[src/rtl/video_pattern_gen_if.sv]
// Configuration inputs and video outputs of the test-pattern generator.
interface video_pattern_gen_if #(
  parameter int PIXEL_WIDTH = 8
);
  logic                   en;
  logic [1:0]             pattern;
  logic [15:0]            width;
  logic [15:0]            height;
  logic [15:0]            hblank;
  logic [15:0]            vblank;
  logic [PIXEL_WIDTH-1:0] do_o;
  logic                   de_o;
  logic                   hs_o;
  logic                   vs_o;
  logic [15:0]            frame_cnt_o;

  modport slave (
    input  en, pattern, width, height, hblank, vblank,
    output do_o, de_o, hs_o, vs_o, frame_cnt_o
  );

  modport master (
    output en, pattern, width, height, hblank, vblank,
    input  do_o, de_o, hs_o, vs_o, frame_cnt_o
  );
endinterface

[src/rtl/video_pattern_gen.sv]
// Video test-pattern generator: raster of width x height pixels with line and
// frame blanking, optional sparse data-enable, four selectable patterns.
module video_pattern_gen #(
  parameter int PIXEL_WIDTH   = 8,
  parameter int DE_SPARSE     = 0,
  parameter int LINE_SIZE_MAX = 4096
) (
  input logic                clk,
  input logic                rst,
  video_pattern_gen_if.slave bus
);
  localparam int CW = $clog2(LINE_SIZE_MAX) + 1;
  localparam int SW = (DE_SPARSE > 0) ? $clog2(DE_SPARSE + 1) : 1;
  localparam logic [SW-1:0] SUB_LAST = SW'(DE_SPARSE);
  localparam logic [15:0]   W_MAX    = 16'(LINE_SIZE_MAX);

  typedef enum logic [1:0] {IDLE, PIX, HBL, VBL} state_t;
  typedef struct packed {
    logic [1:0]  pat;
    logic [15:0] w, h, hb, vb;
  } cfg_t;

  state_t                 state, state_n;
  cfg_t                   cfg, cfg_n;
  logic [CW-1:0]          x, x_n, y, y_n;
  logic [SW-1:0]          sub, sub_n;
  logic [15:0]            cnt, cnt_n, fc, fc_n;
  logic [PIXEL_WIDTH-1:0] pix_q, pix_n;
  logic                   de_q, de_n, hs_q, hs_n, vs_q, vs_n;
  logic                   start, start_ok, eof, last_line;
  logic [15:0]            w_clamp;

  function automatic logic [PIXEL_WIDTH-1:0] pix_val(
    input logic [1:0] pat, input logic [15:0] px, py, f);
    logic [15:0] s;
    s = px + py + f;
    case (pat)
      2'd0:    pix_val = PIXEL_WIDTH'(px);
      2'd1:    pix_val = PIXEL_WIDTH'(py);
      2'd2:    pix_val = {PIXEL_WIDTH{px[3] ^ py[3]}};
      default: pix_val = PIXEL_WIDTH'(s);
    endcase
  endfunction

  assign start_ok = bus.en && (bus.width != 16'd0) && (bus.height != 16'd0);
  assign w_clamp  = (32'(bus.width) > LINE_SIZE_MAX) ? W_MAX : bus.width;

  always_comb begin
    state_n   = state;
    cfg_n     = cfg;
    x_n       = x;
    y_n       = y;
    sub_n     = sub;
    cnt_n     = cnt;
    fc_n      = fc;
    eof       = 1'b0;
    start     = 1'b0;
    last_line = (16'(y) == cfg.h - 16'd1);
    case (state)
      IDLE: start = start_ok;
      PIX:
        if (sub == SUB_LAST) begin
          sub_n = '0;
          if (16'(x) == cfg.w - 16'd1) begin
            state_n = HBL;
            cnt_n   = '0;
          end else begin
            x_n = x + CW'(1);
          end
        end else begin
          sub_n = sub + SW'(1);
        end
      // hblank of 0 still costs one cycle: the compare is true on the first one
      HBL:
        if ({1'b0, cnt} + 17'd1 >= {1'b0, cfg.hb}) begin
          if (!last_line) begin
            state_n = PIX;
            x_n     = '0;
            y_n     = y + CW'(1);
          end else if (cfg.vb != 16'd0) begin
            state_n = VBL;
            cnt_n   = '0;
          end else begin
            eof = 1'b1;
          end
        end else begin
          cnt_n = cnt + 16'd1;
        end
      VBL:
        if ({1'b0, cnt} + 17'd1 >= {1'b0, cfg.vb}) eof = 1'b1;
        else cnt_n = cnt + 16'd1;
      default: state_n = IDLE;
    endcase

    if (eof) begin
      fc_n  = fc + 16'd1;
      start = start_ok;
      if (!start_ok) state_n = IDLE;
    end
    if (start) begin
      cfg_n   = '{pat: bus.pattern, w: w_clamp, h: bus.height,
                  hb: bus.hblank, vb: bus.vblank};
      x_n     = '0;
      y_n     = '0;
      sub_n   = '0;
      state_n = PIX;
    end

    // Outputs are derived from the next-cycle state so they can be registered
    de_n  = (state_n == PIX) && (sub_n == SUB_LAST);
    pix_n = de_n ? pix_val(cfg_n.pat, 16'(x_n), 16'(y_n), fc_n) : pix_q;
    hs_n  = (state_n != PIX);
    vs_n  = (state_n == PIX) ||
            ((state_n == HBL) && (16'(y_n) != cfg_n.h - 16'd1));
  end

  always_ff @(posedge clk) begin
    if (rst) begin
      state <= IDLE;
      cfg   <= '0;
      x     <= '0;
      y     <= '0;
      sub   <= '0;
      cnt   <= '0;
      fc    <= '0;
      pix_q <= '0;
      de_q  <= 1'b0;
      hs_q  <= 1'b1;
      vs_q  <= 1'b0;
    end else begin
      state <= state_n;
      cfg   <= cfg_n;
      x     <= x_n;
      y     <= y_n;
      sub   <= sub_n;
      cnt   <= cnt_n;
      fc    <= fc_n;
      pix_q <= pix_n;
      de_q  <= de_n;
      hs_q  <= hs_n;
      vs_q  <= vs_n;
    end
  end

  assign bus.do_o        = pix_q;
  assign bus.de_o        = de_q;
  assign bus.hs_o        = hs_q;
  assign bus.vs_o        = vs_q;
  assign bus.frame_cnt_o = fc;
endmodule

[src/flat_wrapper.sv]
// flat-port wrapper written by rule: the top's interface ports become plain ports
module video_pattern_gen_flat 
#(
  parameter int PIXEL_WIDTH   = 8,
  parameter int DE_SPARSE     = 0,
  parameter int LINE_SIZE_MAX = 4096
)
  (clk, rst, bus_en, bus_pattern, bus_width, bus_height, bus_hblank, bus_vblank, bus_do_o, bus_de_o, bus_hs_o, bus_vs_o, bus_frame_cnt_o);
  video_pattern_gen_if #(.PIXEL_WIDTH(PIXEL_WIDTH)) bus_i ();
  input logic clk;
  input logic rst;
  input wire logic [$bits(bus_i.en)-1:0] bus_en;
  input wire logic [$bits(bus_i.pattern)-1:0] bus_pattern;
  input wire logic [$bits(bus_i.width)-1:0] bus_width;
  input wire logic [$bits(bus_i.height)-1:0] bus_height;
  input wire logic [$bits(bus_i.hblank)-1:0] bus_hblank;
  input wire logic [$bits(bus_i.vblank)-1:0] bus_vblank;
  output wire logic [$bits(bus_i.do_o)-1:0] bus_do_o;
  output wire logic [$bits(bus_i.de_o)-1:0] bus_de_o;
  output wire logic [$bits(bus_i.hs_o)-1:0] bus_hs_o;
  output wire logic [$bits(bus_i.vs_o)-1:0] bus_vs_o;
  output wire logic [$bits(bus_i.frame_cnt_o)-1:0] bus_frame_cnt_o;
  assign bus_i.en = bus_en;
  assign bus_i.pattern = bus_pattern;
  assign bus_i.width = bus_width;
  assign bus_i.height = bus_height;
  assign bus_i.hblank = bus_hblank;
  assign bus_i.vblank = bus_vblank;
  assign bus_do_o = bus_i.do_o;
  assign bus_de_o = bus_i.de_o;
  assign bus_hs_o = bus_i.hs_o;
  assign bus_vs_o = bus_i.vs_o;
  assign bus_frame_cnt_o = bus_i.frame_cnt_o;
  video_pattern_gen #(.PIXEL_WIDTH(PIXEL_WIDTH), .DE_SPARSE(DE_SPARSE), .LINE_SIZE_MAX(LINE_SIZE_MAX)) u_core (.clk(clk), .rst(rst), .bus(bus_i));
endmodule
[config.mk]
export PLATFORM = ihp-sg13g2
export DESIGN_NAME = video_pattern_gen_flat
export DESIGN_NICKNAME = d
export VERILOG_FILES = /design/src/rtl/video_pattern_gen_if.sv /design/src/rtl/video_pattern_gen.sv /design/src/flat_wrapper.sv
export SDC_FILE = /design/constraint.sdc
export NUM_CORES = 1
export LEC_CHECK = 0
export ABC_AREA = 1
export ABC_CLOCK_PERIOD_IN_PS = 3200
export BUFFER_PORTS_ARGS = -buffer_cell sg13g2_buf_1
export CORE_MARGIN = 22
export CORE_UTILIZATION = 54
export DETAILED_ROUTE_END_ITERATION = 12
export PLACE_DENSITY_LB_ADDON = 0.08
export SLEW_MARGIN = 30
export SYNTH_ARGS = -nofsm -noshare
export SYNTH_HDL_FRONTEND = slang
export SYNTH_SLANG_ARGS = --single-unit
[constraint.sdc]
create_clock -name clk -period 3.2 [get_ports clk]
set_input_delay 0.16 -clock clk [delete_from_list [all_inputs] [get_ports clk]]
set_output_delay 0.16 -clock clk [all_outputs]
set_load 0.02 [all_outputs]
# == Word level (Yosys, flattened, before mapping) ==
# Cells that the tools add are included.
# totals
ff_bits,138
input_bits,69
wordCells,99
# classes
n_addsub,11
n_lt_le_gt_ge,3
n_eq_ne,16
mux,40
bitwise,2
reduce_logical,12
# ops
cell,count
two-way mux 16 bit,8
two-way mux 13 bit,9
two-way mux 66 bit,1
case mux 16 bit (3 select lines),1
nonzero test 16 bit,3
subtractor 16 x 1 -> 16 bit (second input constant),3
>= comparator 17 x 16 -> 1 bit,2
adder 16 x 1 -> 16 bit (second input constant),2
== test 13 x 16 -> 1 bit,2
adder 13 x 1 -> 13 bit (second input constant),2
case mux 13 bit (2 select lines),1
case mux 8 bit (3 select lines),1
adder 16 x 1 -> 17 bit (second input constant),1
adder 8 bit,2
> comparator 16 x 13 -> 1 bit (second input constant),1
two-way mux 2 bit,8
inequality test 13 x 16 -> 1 bit,1
two-way mux 1 bit,9
== test 2 bit (second input constant),4
== test 2 x 1 -> 1 bit (second input constant),3
AND reduction 6 bit,1
logical AND 1 bit,4
logical NOT 2 bit,2
inequality test 2 x 1 -> 1 bit (second input constant),2
10 further kinds,11

# == Depth between registers and ports, before layout ==
# Gate-level depths: netlist of the first run.
# depth
depth_word,11
mapped_depth,46

# == Worst setup path after synthesis of the first run ==
# OpenSTA, ideal clock, no wires.
# synth_path
path_kind,reg-to-reg
from,reg u_core.cnt[1]
to,reg u_core.vs_q (netlist: u_core.bus.vs_o)
setup_ns,0.120
t_arrival_ns,3.258
required_time_ns,3.080
slack_ns,-0.178
stages_incl_launch_ff,33
path_cell_list,dfrbpq_1 -> buf_8 -> nand3_1 -> nor3_2 -> nand4_1 -> nor2_2 -> nand4_1 -> nand3b_1 -> xnor2_1 -> inv_1 -> nand2_1 -> nand2_1 -> nand2_1 -> nand2_1 -> nand2_2 -> nand2_2 -> nand3_1 -> nand2_2 -> buf_8 -> o21ai_1 -> nand3_1 -> nor2_2 -> nand3_1 -> nor2b_2 -> nand3_1 -> nor2b_2 -> xor2_1 -> nand2b_1 -> nand3_1 -> nor2_1 -> nand2_1 -> nand2_1 -> nand2_1
# synth_between
elab_chain_len,10
word_cells_on_any_way,22
classes_between,add/sub (2); order compare (2); eq/ne (3); mux (13); reduce/logical (2)
# synth_lines
element,line_no,source
start: declaration,video_pattern_gen.sv:27,"logic [15:0] cnt, cnt_n, fc, fc_n;"
start signal: assignment,video_pattern_gen.sv:136,cnt <= cnt_n;
adder 16 x 1 -> 17 bit *,"video_pattern_gen.sv:75, video_pattern_gen.sv:90",
">= comparator 17 x 16 -> 1 bit, on equally long branches","video_pattern_gen.sv:90, video_pattern_gen.sv:75",
"two-way mux 1 bit, or another cell as far along",video_pattern_gen.sv:90,"if ({1'b0, cnt} + 17'd1 >= {1'b0, cfg.vb}) eof = 1'b1;"
case mux 1 bit (2 select lines) / case mux 2 bit (2 select lines) (equally long branches),video_pattern_gen.sv:59,case (state)
two-way mux 1 bit / two-way mux 2 bit (equally long branches),"video_pattern_gen.sv:95, video_pattern_gen.sv:98",
two-way mux 66 bit / two-way mux 2 bit (equally long branches),"video_pattern_gen.sv:100, video_pattern_gen.sv:95",
subtractor 16 x 1 -> 16 bit / two-way mux 2 bit (equally long branches),"video_pattern_gen.sv:114, video_pattern_gen.sv:100",
inequality test 13 x 16 -> 1 bit / == test 2 bit (equally long branches),video_pattern_gen.sv:114,((state_n == HBL) && (16'(y_n) != cfg_n.h - 16'd1));
logical AND 1 bit,video_pattern_gen.sv:114,
logical OR 1 bit *,video_pattern_gen.sv:113,vs_n = (state_n == PIX) ||
end signal: assignment,video_pattern_gen.sv:141,vs_q <= vs_n;
end: declaration,video_pattern_gen.sv:29,"logic de_q, de_n, hs_q, hs_n, vs_q, vs_n;"
# Every way passes the cells marked *; elsewhere a longest branch is shown, timed or not.
# A chain may end at the register's enable or synchronous reset.

# == Final worst setup path of the first run ==
# layout_path
from,reg u_core.cnt[1]
to,reg u_core.pix_q[4] (netlist: u_core.bus.do_o[4])
# layout_between
elab_chain_len,9
word_cells_on_any_way,31
classes_between,add/sub (3); order compare (2); eq/ne (3); mux (19); bitwise (2); reduce/logical (2)
# layout_lines
element,line_no,source
adder 16 x 1 -> 17 bit *,"video_pattern_gen.sv:75, video_pattern_gen.sv:90",
">= comparator 17 x 16 -> 1 bit, on equally long branches","video_pattern_gen.sv:90, video_pattern_gen.sv:75",
"two-way mux 1 bit, or another cell as far along",video_pattern_gen.sv:90,
case mux 1 bit (2 select lines) / case mux 2 bit (2 select lines) (equally long branches),video_pattern_gen.sv:59,
two-way mux 1 bit / two-way mux 2 bit (equally long branches),"video_pattern_gen.sv:95, video_pattern_gen.sv:98",
two-way mux 13 bit / two-way mux 2 bit (equally long branches),"video_pattern_gen.sv:100, video_pattern_gen.sv:95",
adder 8 bit / two-way mux 2 bit (equally long branches),"video_pattern_gen.sv:36, video_pattern_gen.sv:100",
adder 8 bit / == test 2 x 1 -> 1 bit (equally long branches),"video_pattern_gen.sv:36, video_pattern_gen.sv:110",
case mux 8 bit (3 select lines) / logical AND 1 bit (equally long branches),"video_pattern_gen.sv:37, video_pattern_gen.sv:110",
end signal: assignment,video_pattern_gen.sv:138,pix_q <= pix_n;
end: declaration,video_pattern_gen.sv:28,"logic [PIXEL_WIDTH-1:0] pix_q, pix_n;"
# Marks and branches as above.

==> impl_metrics.csv, run 1 <==
group,metric,value,unit
global_routing,grt_max_degree,17,
critical_path,cpMaxStageDelayCell,"dfrbpq_2",
cells_and_area,drive_gt1_share,12.1,%
synthesis,netlist_instances,1126,
detailed_routing,remaining_drc_errors,0,
detailed_routing,drt_iter0_markers,613,
critical_path,start_kind,"register",
cells_and_area,nFillCells,1240,
floorplan,dieArea,0.0449,mm2
cells_and_area,area_delta_synth_final,41.9,%
cells_and_area,antenna_cells,0,
floorplan,initial_core_util,54.6,%
critical_path,rr_worst_depth,37,
critical_path,crit_type,"register to register",
clocking,cts_sinks,135,
hold_path,min_delay_path_depth,3,
placed_design,routabilityCongestion,0.568,
status,outcome,"finished, violations left",
synthesis,synthTopCellsByArea,"dfrbpq_1 43%, nand2_1 8.1%, xnor2_1 6.7%, nor2_1 6.3%, o21ai_1 5.5%",
floorplan,io_pins,96,
global_routing,gr-total-overflow,0,
clocking,clockRootBuffer,"buf_8",
placed_design,dp_hpwl,25.5,mm
floorplan,row_count,44,
synthesis,synth_common_cells,"170 x nand2_1, 153 x inv_1, 135 x dfrbpq_1, 132 x nor2_1, 93 x o21ai_1",
critical_path,r2r_slack,-0.31,ns
sta,tightest_slew,0.429,ns
power,power.leakage,535,nW
global_routing,grt_pass1_wl,53.1,mm
floorplan,n_tap_cell,0,
synthesis,ys_seq_area_share,43.5,%
sta,rsz0062_at_grt,"true",
global_routing,first_global_vias,8769,
sta,slew_headroom,82.9,%
critical_path,cp.required,3.44,ns
sta,fanout_violations,1,
detailed_routing,dr.pass1.iters,5,
synthesis,yosys_warnings,1,
detailed_routing,routed-wl-metal3,15.6,mm
sta,period_minus_slack,3.51,ns
detailed_routing,vias_per_cell,5.20,
clocking,cts_tree,"done",
status,violations,"fanout limit, setup timing",
detailed_routing,ant_nets,0,
power,vdd_ir_drop_max,4.36,mV
sta,skew,0.0155,ns
global_routing,grtUsageTotal,10.1,%
sta,finalSetupViolCount,11,
critical_path,crit_fanout,5,
critical_path,crit_top_cell,"buf_1",
cells_and_area,design_area,0.0216,mm2
hold_path,worstHoldStart,"bus_vblank[15]",
cells_and_area,nets,1781,
sta,fmax,285,MHz
clocking,htreeDepth,5,
sta,fin_tns_setup,-1.62,ns
synthesis,synth_area,0.0152,mm2
synthesis,synth_area_leader_cell,"dfrbpq_1",
floorplan,die_y,212,um
floorplan,core,0.0279,mm2
synthesis,yosysMostFrequentCell,"nand2_1",
clocking,clock_latency,0.38,ns
placed_design,place_ws,-0.189,ns
clocking,cts_buffer_depth,3,
detailed_routing,dr_wl_metal4,1.04,mm
placed_design,placed_area,0.0182,mm2
synthesis,ys.flop_type,"dfrbpq_1",
clocking,numCtsBuffers,49,
detailed_routing,wirelength,34.8,mm
detailed_routing,wl_per_cell,20.2,um
clocking,path_clk_slew,0.03,ns
critical_path,reg2reg_to,"u_core.bus.do_o[4]$_SDFFE_PP0P_",
sta,period_share,110,%
synthesis,synth_top_area_share,43.5,%
detailed_routing,drt-metal2-wl,18.1,mm
synthesis,syn_avg_cell_area,13.5,um2
synthesis,ys_seq_elements,135,
synthesis,netlist-cell-type-count,31,
critical_path,cp-end-kind,"register",
detailed_routing,num_vias,8929,
critical_path,slowest_delay,0.19,ns
job,maxCapViolations,0,
hold_path,hold_class,"primary input to register",
floorplan,die_w,212,um
sta,slew_violations,0,
global_routing,antenna_found_initial,0,
hold_path,hold_end,"u_core.cfg[15]$_SDFFE_PP0P_",
sta,finalHoldViolations,0,
sta,setup_slack,-0.312,ns
power,powerDensity,229,mW/mm2
placed_design,io_buffers,95,
critical_path,r2r-start,"u_core.cnt[1]$_SDFFE_PP0P_",
critical_path,arrival,3.75,ns
[cells by family after synthesis]
family	synth area share, %
buffers and inverters	7.69
AOI/OAI and AO/OA	13.7
xor gates and xnor gates	7.82
DFF	43.5
other	0.0477
and+or+nand+nor	27.3
[routing by layer]
metal,track usage [%],part of all wire [%]
Metal2,24.3,52
Metal3,16.8,45
Metal4,0.0199,3.0
Metal5,0,0.043
[where the power goes]
group | internal (mW) | switching (mW)
sequential | 2.37 | 0.0289
combinational | 0.191 | 0.249
clock | 1.49 | 0.622
total | 4.05 | 0.900
[area by class of cell]
type | instances | area (um2) | area share [%]
clock buffer | 49 | 1500 | 6.97
tie | 135 | 980 | 4.54
inverter | 155 | 869 | 4.03
timing repair buffer | 438 | 3800 | 17.6
clock inverter | 7 | 38.1 | 0.177
multi-input combinational | 798 | 7780 | 36.1
sequential | 135 | 6620 | 30.6
[flip-flops by register name, indices dropped and copies added, names as in the netlist]
signal,count
u_core.cfg,63
u_core.sub,1
u_core.state,2
u_core.bus.frame_cnt_o,16
u_core.x,13
u_core.bus.do_o,8
u_core.bus.vs_o,1
u_core.bus.de_o,1
u_core.cnt,16
u_core.bus.hs_o,1
u_core.y,13
[how the worst max path moves through the flow]
stage / startpoint / to / slack [ns]
after floorplan: u_core.cnt[1]$_SDFFE_PP0P_ / u_core.bus.vs_o$_SDFF_PP0_ / -0.17
after global placement: u_core.cnt[1]$_SDFFE_PP0P_ / u_core.bus.vs_o$_SDFF_PP0_ / -0.07
after detailed placement: u_core.cnt[1]$_SDFFE_PP0P_ / u_core.bus.vs_o$_SDFF_PP0_ / -0.19
after CTS: u_core.cnt[1]$_SDFFE_PP0P_ / u_core.bus.vs_o$_SDFF_PP0_ / -0.1
after global routing: u_core.cnt[1]$_SDFFE_PP0P_ / u_core.bus.do_o[4]$_SDFFE_PP0P_ / -0.61
final: u_core.cnt[1]$_SDFFE_PP0P_ / u_core.bus.do_o[4]$_SDFFE_PP0P_ / -0.31
[worst max-delay path, delay by kind of cell (launching register included)]
| kind | cells | cell delay, ns |
|---|---|---|
| AND/OR/NAND/NOR | 18 | 1.58 |
| buffers and inverters | 13 | 1.04 |
| AO/OA/AOI/OAI | 6 | 0.57 |
| flip-flops | 1 | 0.19 |
[cell usage in the layout (no fill, tap or decap), drive strengths merged]
cell type / instances
buf: 444
nand2: 174
inv: 162
nor2: 142
tiehi: 135
dfrbpq: 135
o21ai: 93
a21oi: 83
xnor2: 70
nand3: 46
dlygate4sd3: 43
nor3: 35
nand2b: 32
a22oi: 23
nor2b: 20
nand4: 13
xor2: 12
and3: 11
and2: 10
a221oi: 9
nor4: 9
a21o: 8
nand3b: 7
or3: 1
[what timing repair did]
action / 4_1_cts / 5_1_grt
setup buffers: 44 / 52
endpoints found under the hold margin: 32 / 11
gates cloned: 0 / 0
resized for setup: 34 / 104
setup endpoints to repair: 21 / 61
hold buffers: 32 / 11
pin swaps: 23 / 46
[metrics by stage]
| step | util, % | instances | hold WS, ns | power (mW) |
|---|---|---|---|---|
| 2_1_floorplan | - | 1260 | 0.266 | 2.65 |
| 3_3_place_gp | 65.3 | 1541 | 0.285 | 2.77 |
| 3_5_place_dp | 65.3 | 1541 | 0.280 | 2.78 |
| 4_1_cts | 74.3 | 1667 | 0.000847 | 4.93 |
| 5_1_grt | 77.5 | 1717 | 0.00485 | 5.11 |
| 6_report | 77.5 | 1717 | 0.0289 | 4.95 |
(Power assumes the default switching activity.)
==> inputs of run 2 (changes only) <==
--- a/config.mk
+++ b/config.mk
@@ -5,13 +5,13 @@
 export SDC_FILE = /design/constraint.sdc
 export NUM_CORES = 1
 export LEC_CHECK = 0
-export ABC_AREA = 1
 export ABC_CLOCK_PERIOD_IN_PS = 3200
 export BUFFER_PORTS_ARGS = -buffer_cell sg13g2_buf_1
 export CORE_MARGIN = 22
-export CORE_UTILIZATION = 54
+export CORE_UTILIZATION = 56
 export DETAILED_ROUTE_END_ITERATION = 12
 export PLACE_DENSITY_LB_ADDON = 0.08
+export SKIP_CTS_REPAIR_TIMING = 1
 export SLEW_MARGIN = 30
 export SYNTH_ARGS = -nofsm -noshare
 export SYNTH_HDL_FRONTEND = slang
==> run 2 against run 1 <==
Register-to-register slack better by 0.04 ns. Via count up 26%. Hold slack worse by 0.013 ns. Flip-flop and latch count unchanged. Utilization down 2.9 points. The flow still finishes with violations (fanout limit, setup timing). Global-route usage up 0.70 points. Clock-buffer cell count unchanged.
==> impl_metrics.csv, run 2 <==
group,metric,value,unit
status,outcome,"finished, violations left",
status,violations,"fanout limit, setup timing",
sta,finalHoldViolations,0,
synthesis,synth-simple-area-share,28.6,%
synthesis,synthXorXnorAreaFrac,7.40,%
power,power_frac_comb,9.6,%
critical_path,r2r_slack,-0.27,ns
synthesis,ys.flop_type,"dfrbpq_1",
cells_and_area,design_area,0.0247,mm2
clocking,clock_latency,0.37,ns
critical_path,crit_type,"register to register",
cells_and_area,nets,2012,
synthesis,yosysMostFrequentCell,"nand2_1",
sta,slew_violations,0,
critical_path,crit_fanout,6,
floorplan,core,0.0332,mm2
placed_design,dp_hpwl,33.6,mm
floorplan,die_y,227,um
global_routing,grt_max_degree,17,
critical_path,cp-endpoint,"u_core.bus.do_o[7]$_SDFFE_PP0P_",
detailed_routing,num_vias,11300,
detailed_routing,wl_per_cell,22.5,um
power,powerDensity,202,mW/mm2
sta,tightest_slew,0.446,ns
placed_design,io_buffers,95,
synthesis,synthMuxAreaShare,3.37,%
global_routing,first_global_vias,10900,
power,p_int,4.06,mW
global_routing,antenna_found_initial,0,
synthesis,ys_seq_elements,135,
detailed_routing,wirelength,43.8,mm
detailed_routing,ant_nets,0,
placed_design,routabilityCongestion,0.515,
power,power.total,5.01,mW
floorplan,die_w,227,um
synthesis,synth_compound_area_share,17.3,%
cells_and_area,final_cell_mix,"378 x buf_1, 145 x nand2_1, 135 x tiehi",
cells_and_area,largest_reg_flops,63,
synthesis,synth_comb_area_leader,"simple AND/OR/NAND/NOR gates",
clocking,numCtsBuffers,49,
synthesis,synth_area_leader_cell,"dfrbpq_1",
floorplan,dieArea,0.0517,mm2
critical_path,arrival,3.71,ns
sta,skew,0.00991,ns
cells_and_area,final_common_cell,"buf_1",
global_routing,grtUsageTotal,10.8,%
synthesis,synth_common_cells,"151 x nand2_1, 135 x dfrbpq_1, 133 x nor2_1, 121 x a21oi_1, 95 x buf_1",
cells_and_area,drive_gt1_share,8.47,%
power,swShare,18.9,%
global_routing,gr-total-overflow,0,
placed_design,placed_area,0.0218,mm2
sta,fin_hold_ws,0.0155,ns
job,maxCapViolations,0,
cells_and_area,area_delta_synth_final,31.3,%
synthesis,netlist-cell-type-count,35,
synthesis,synth_top_area_share,35.1,%
power,power.leakage,669,nW
synthesis,netlist_instances,1393,
cells_and_area,multi_input_area,0.0108,mm2
critical_path,reg2reg_to,"u_core.bus.do_o[7]$_SDFFE_PP0P_",
cells_and_area,regMostFlops,"u_core.cfg",
detailed_routing,remaining_drc_errors,0,
clocking,cts_buffer_depth,3,
clocking,htreeDepth,5,
clocking,cts_tree,"done",
hold_path,worstHoldStart,"bus_height[5]",
clocking,path_clk_slew,0.03,ns
cells_and_area,nFillCells,1615,
hold_path,hold_class,"primary input to register",
sta,rsz0062_at_grt,"true",
clocking,clockRootBuffer,"buf_8",
sta,slew_headroom,82.2,%
critical_path,start_kind,"register",
critical_path,r2r-start,"u_core.cnt[0]$_SDFFE_PP0P_",
power,clock_power_share,42.8,%
power,p_seq_share,47.6,%
sta,finalSetupViolCount,6,
global_routing,grt_pass1_wl,66.8,mm
floorplan,row_count,48,
floorplan,n_tap_cell,0,
cells_and_area,antenna_cells,0,
sta,fmax,288,MHz
cells_and_area,final_util,74.5,%
sta,setup_slack,-0.268,ns
critical_path,cp.required,3.45,ns
power,power_switching,0.947,mW
sta,fanout_violations,1,
clocking,cts_sinks,135,
detailed_routing,drt_iter0_markers,695,
critical_path,crit_start,"u_core.cnt[0]$_SDFFE_PP0P_",
synthesis,synth_area,0.0188,mm2
sta,period_share,108,%
synthesis,synthTopCellsByArea,"dfrbpq_1 35%, a21oi_1 5.8%, nand2_1 5.8%, nor2_1 5.1%, xnor2_1 4.8%",
cells_and_area,finalNonFillerCells,1948,
floorplan,io_pins,96,
critical_path,cp-end-kind,"register",
detailed_routing,vias_per_cell,5.78,
synthesis,syn_avg_cell_area,13.5,um2
synthesis,ys_seq_area_share,35.1,%
power,vdd_ir_drop_max,11.9,mV
critical_path,rr_worst_depth,24,
placed_design,dp_cells,1806,
synthesis,yosys_warnings,1,
sta,period_minus_slack,3.47,ns
detailed_routing,dr.pass1.iters,5,
floorplan,initial_core_util,56.8,%
cells_and_area,register_area,0.00662,mm2
[run 2: layer usage]
metal / wire [um] / global-route usage (%) / vias to the layer above
Metal1: - / - / 5862
Metal2: 23300 / 27.5 / 5071
Metal3: 18700 / 16.9 / 321
Metal4: 1760 / 0 / 4
Metal5: 37 / 0 / -
[run 2: power groups by stage]
| stage | registers [mW] | clock network, mW | logic, mW |
|---|---|---|---|
| after detailed placement | 2.40 | 0 | 0.419 |
| after global placement | 2.40 | 0 | 0.411 |
| after CTS | 2.38 | 2.15 | 0.422 |
| after floorplan | 2.39 | 0 | 0.278 |
| after global routing | 2.39 | 2.24 | 0.531 |
| final | 2.38 | 2.14 | 0.482 |
[run 2: how the worst min path moves through the flow]
stage / end / cells after the start / slack (ns)
after floorplan: u_core.cfg[0]$_SDFFE_PP0P_ / 2 / 0.27
after global placement: u_core.bus.do_o[2]$_SDFFE_PP0P_ / 2 / 0.29
after detailed placement: u_core.bus.do_o[1]$_SDFFE_PP0P_ / 2 / 0.29
after CTS: u_core.cfg[22]$_SDFFE_PP0P_ / 3 / -0.07
after global routing: u_core.cfg[41]$_SDFF_PP0_ / 3 / 0.01
final: u_core.cfg[37]$_SDFF_PP0_ / 3 / 0.02
[run 2: cells by family after synthesis]
group | after synthesis
simple gates | 616
other cells | 1
buf+inv | 196
mux | 35
xor+xnor | 96
flops | 135
compound gates | 314
[run 2: stage by stage]
step                      TNS (ns)  setup slack (ns)
after global placement      -0.597            -0.172
after CTS                    -1.34            -0.297
after detailed placement     -1.10            -0.265
final                       -0.708            -0.268
after global routing         -2.25            -0.558
after floorplan                  0           0.00596
[run 2: cell type report]
cell class / count / area share [%]
repair buffers: 498 / 17.8
flip-flops and latches: 135 / 26.8
clock inverters: 7 / 0.154
multi-input cells: 1061 / 43.8
clock buffers: 49 / 6.08
inverters: 63 / 1.39
tie cells: 135 / 3.96
[run 2: worst max-delay path: stages (launching register included)]
cell and delay [ns]:
dfrbpq_2 0.21, nand3_1 0.19, buf_2 0.14, buf_8 0.08
nor3_2 0.11, xnor2_1 0.09, a221oi_1 0.21, o21ai_1 0.12
o21ai_1 0.15, a21oi_2 0.12, buf_2 0.12, a21oi_2 0.09
xor2_1 0.18, buf_1 0.11, buf_2 0.08, xnor2_1 0.17
buf_2 0.15, inv_1 0.07, a221oi_1 0.23, nor2_1 0.09
a221oi_1 0.14, nand4_1 0.15, xnor2_1 0.13, a221oi_1 0.16
nor3_1 0.06
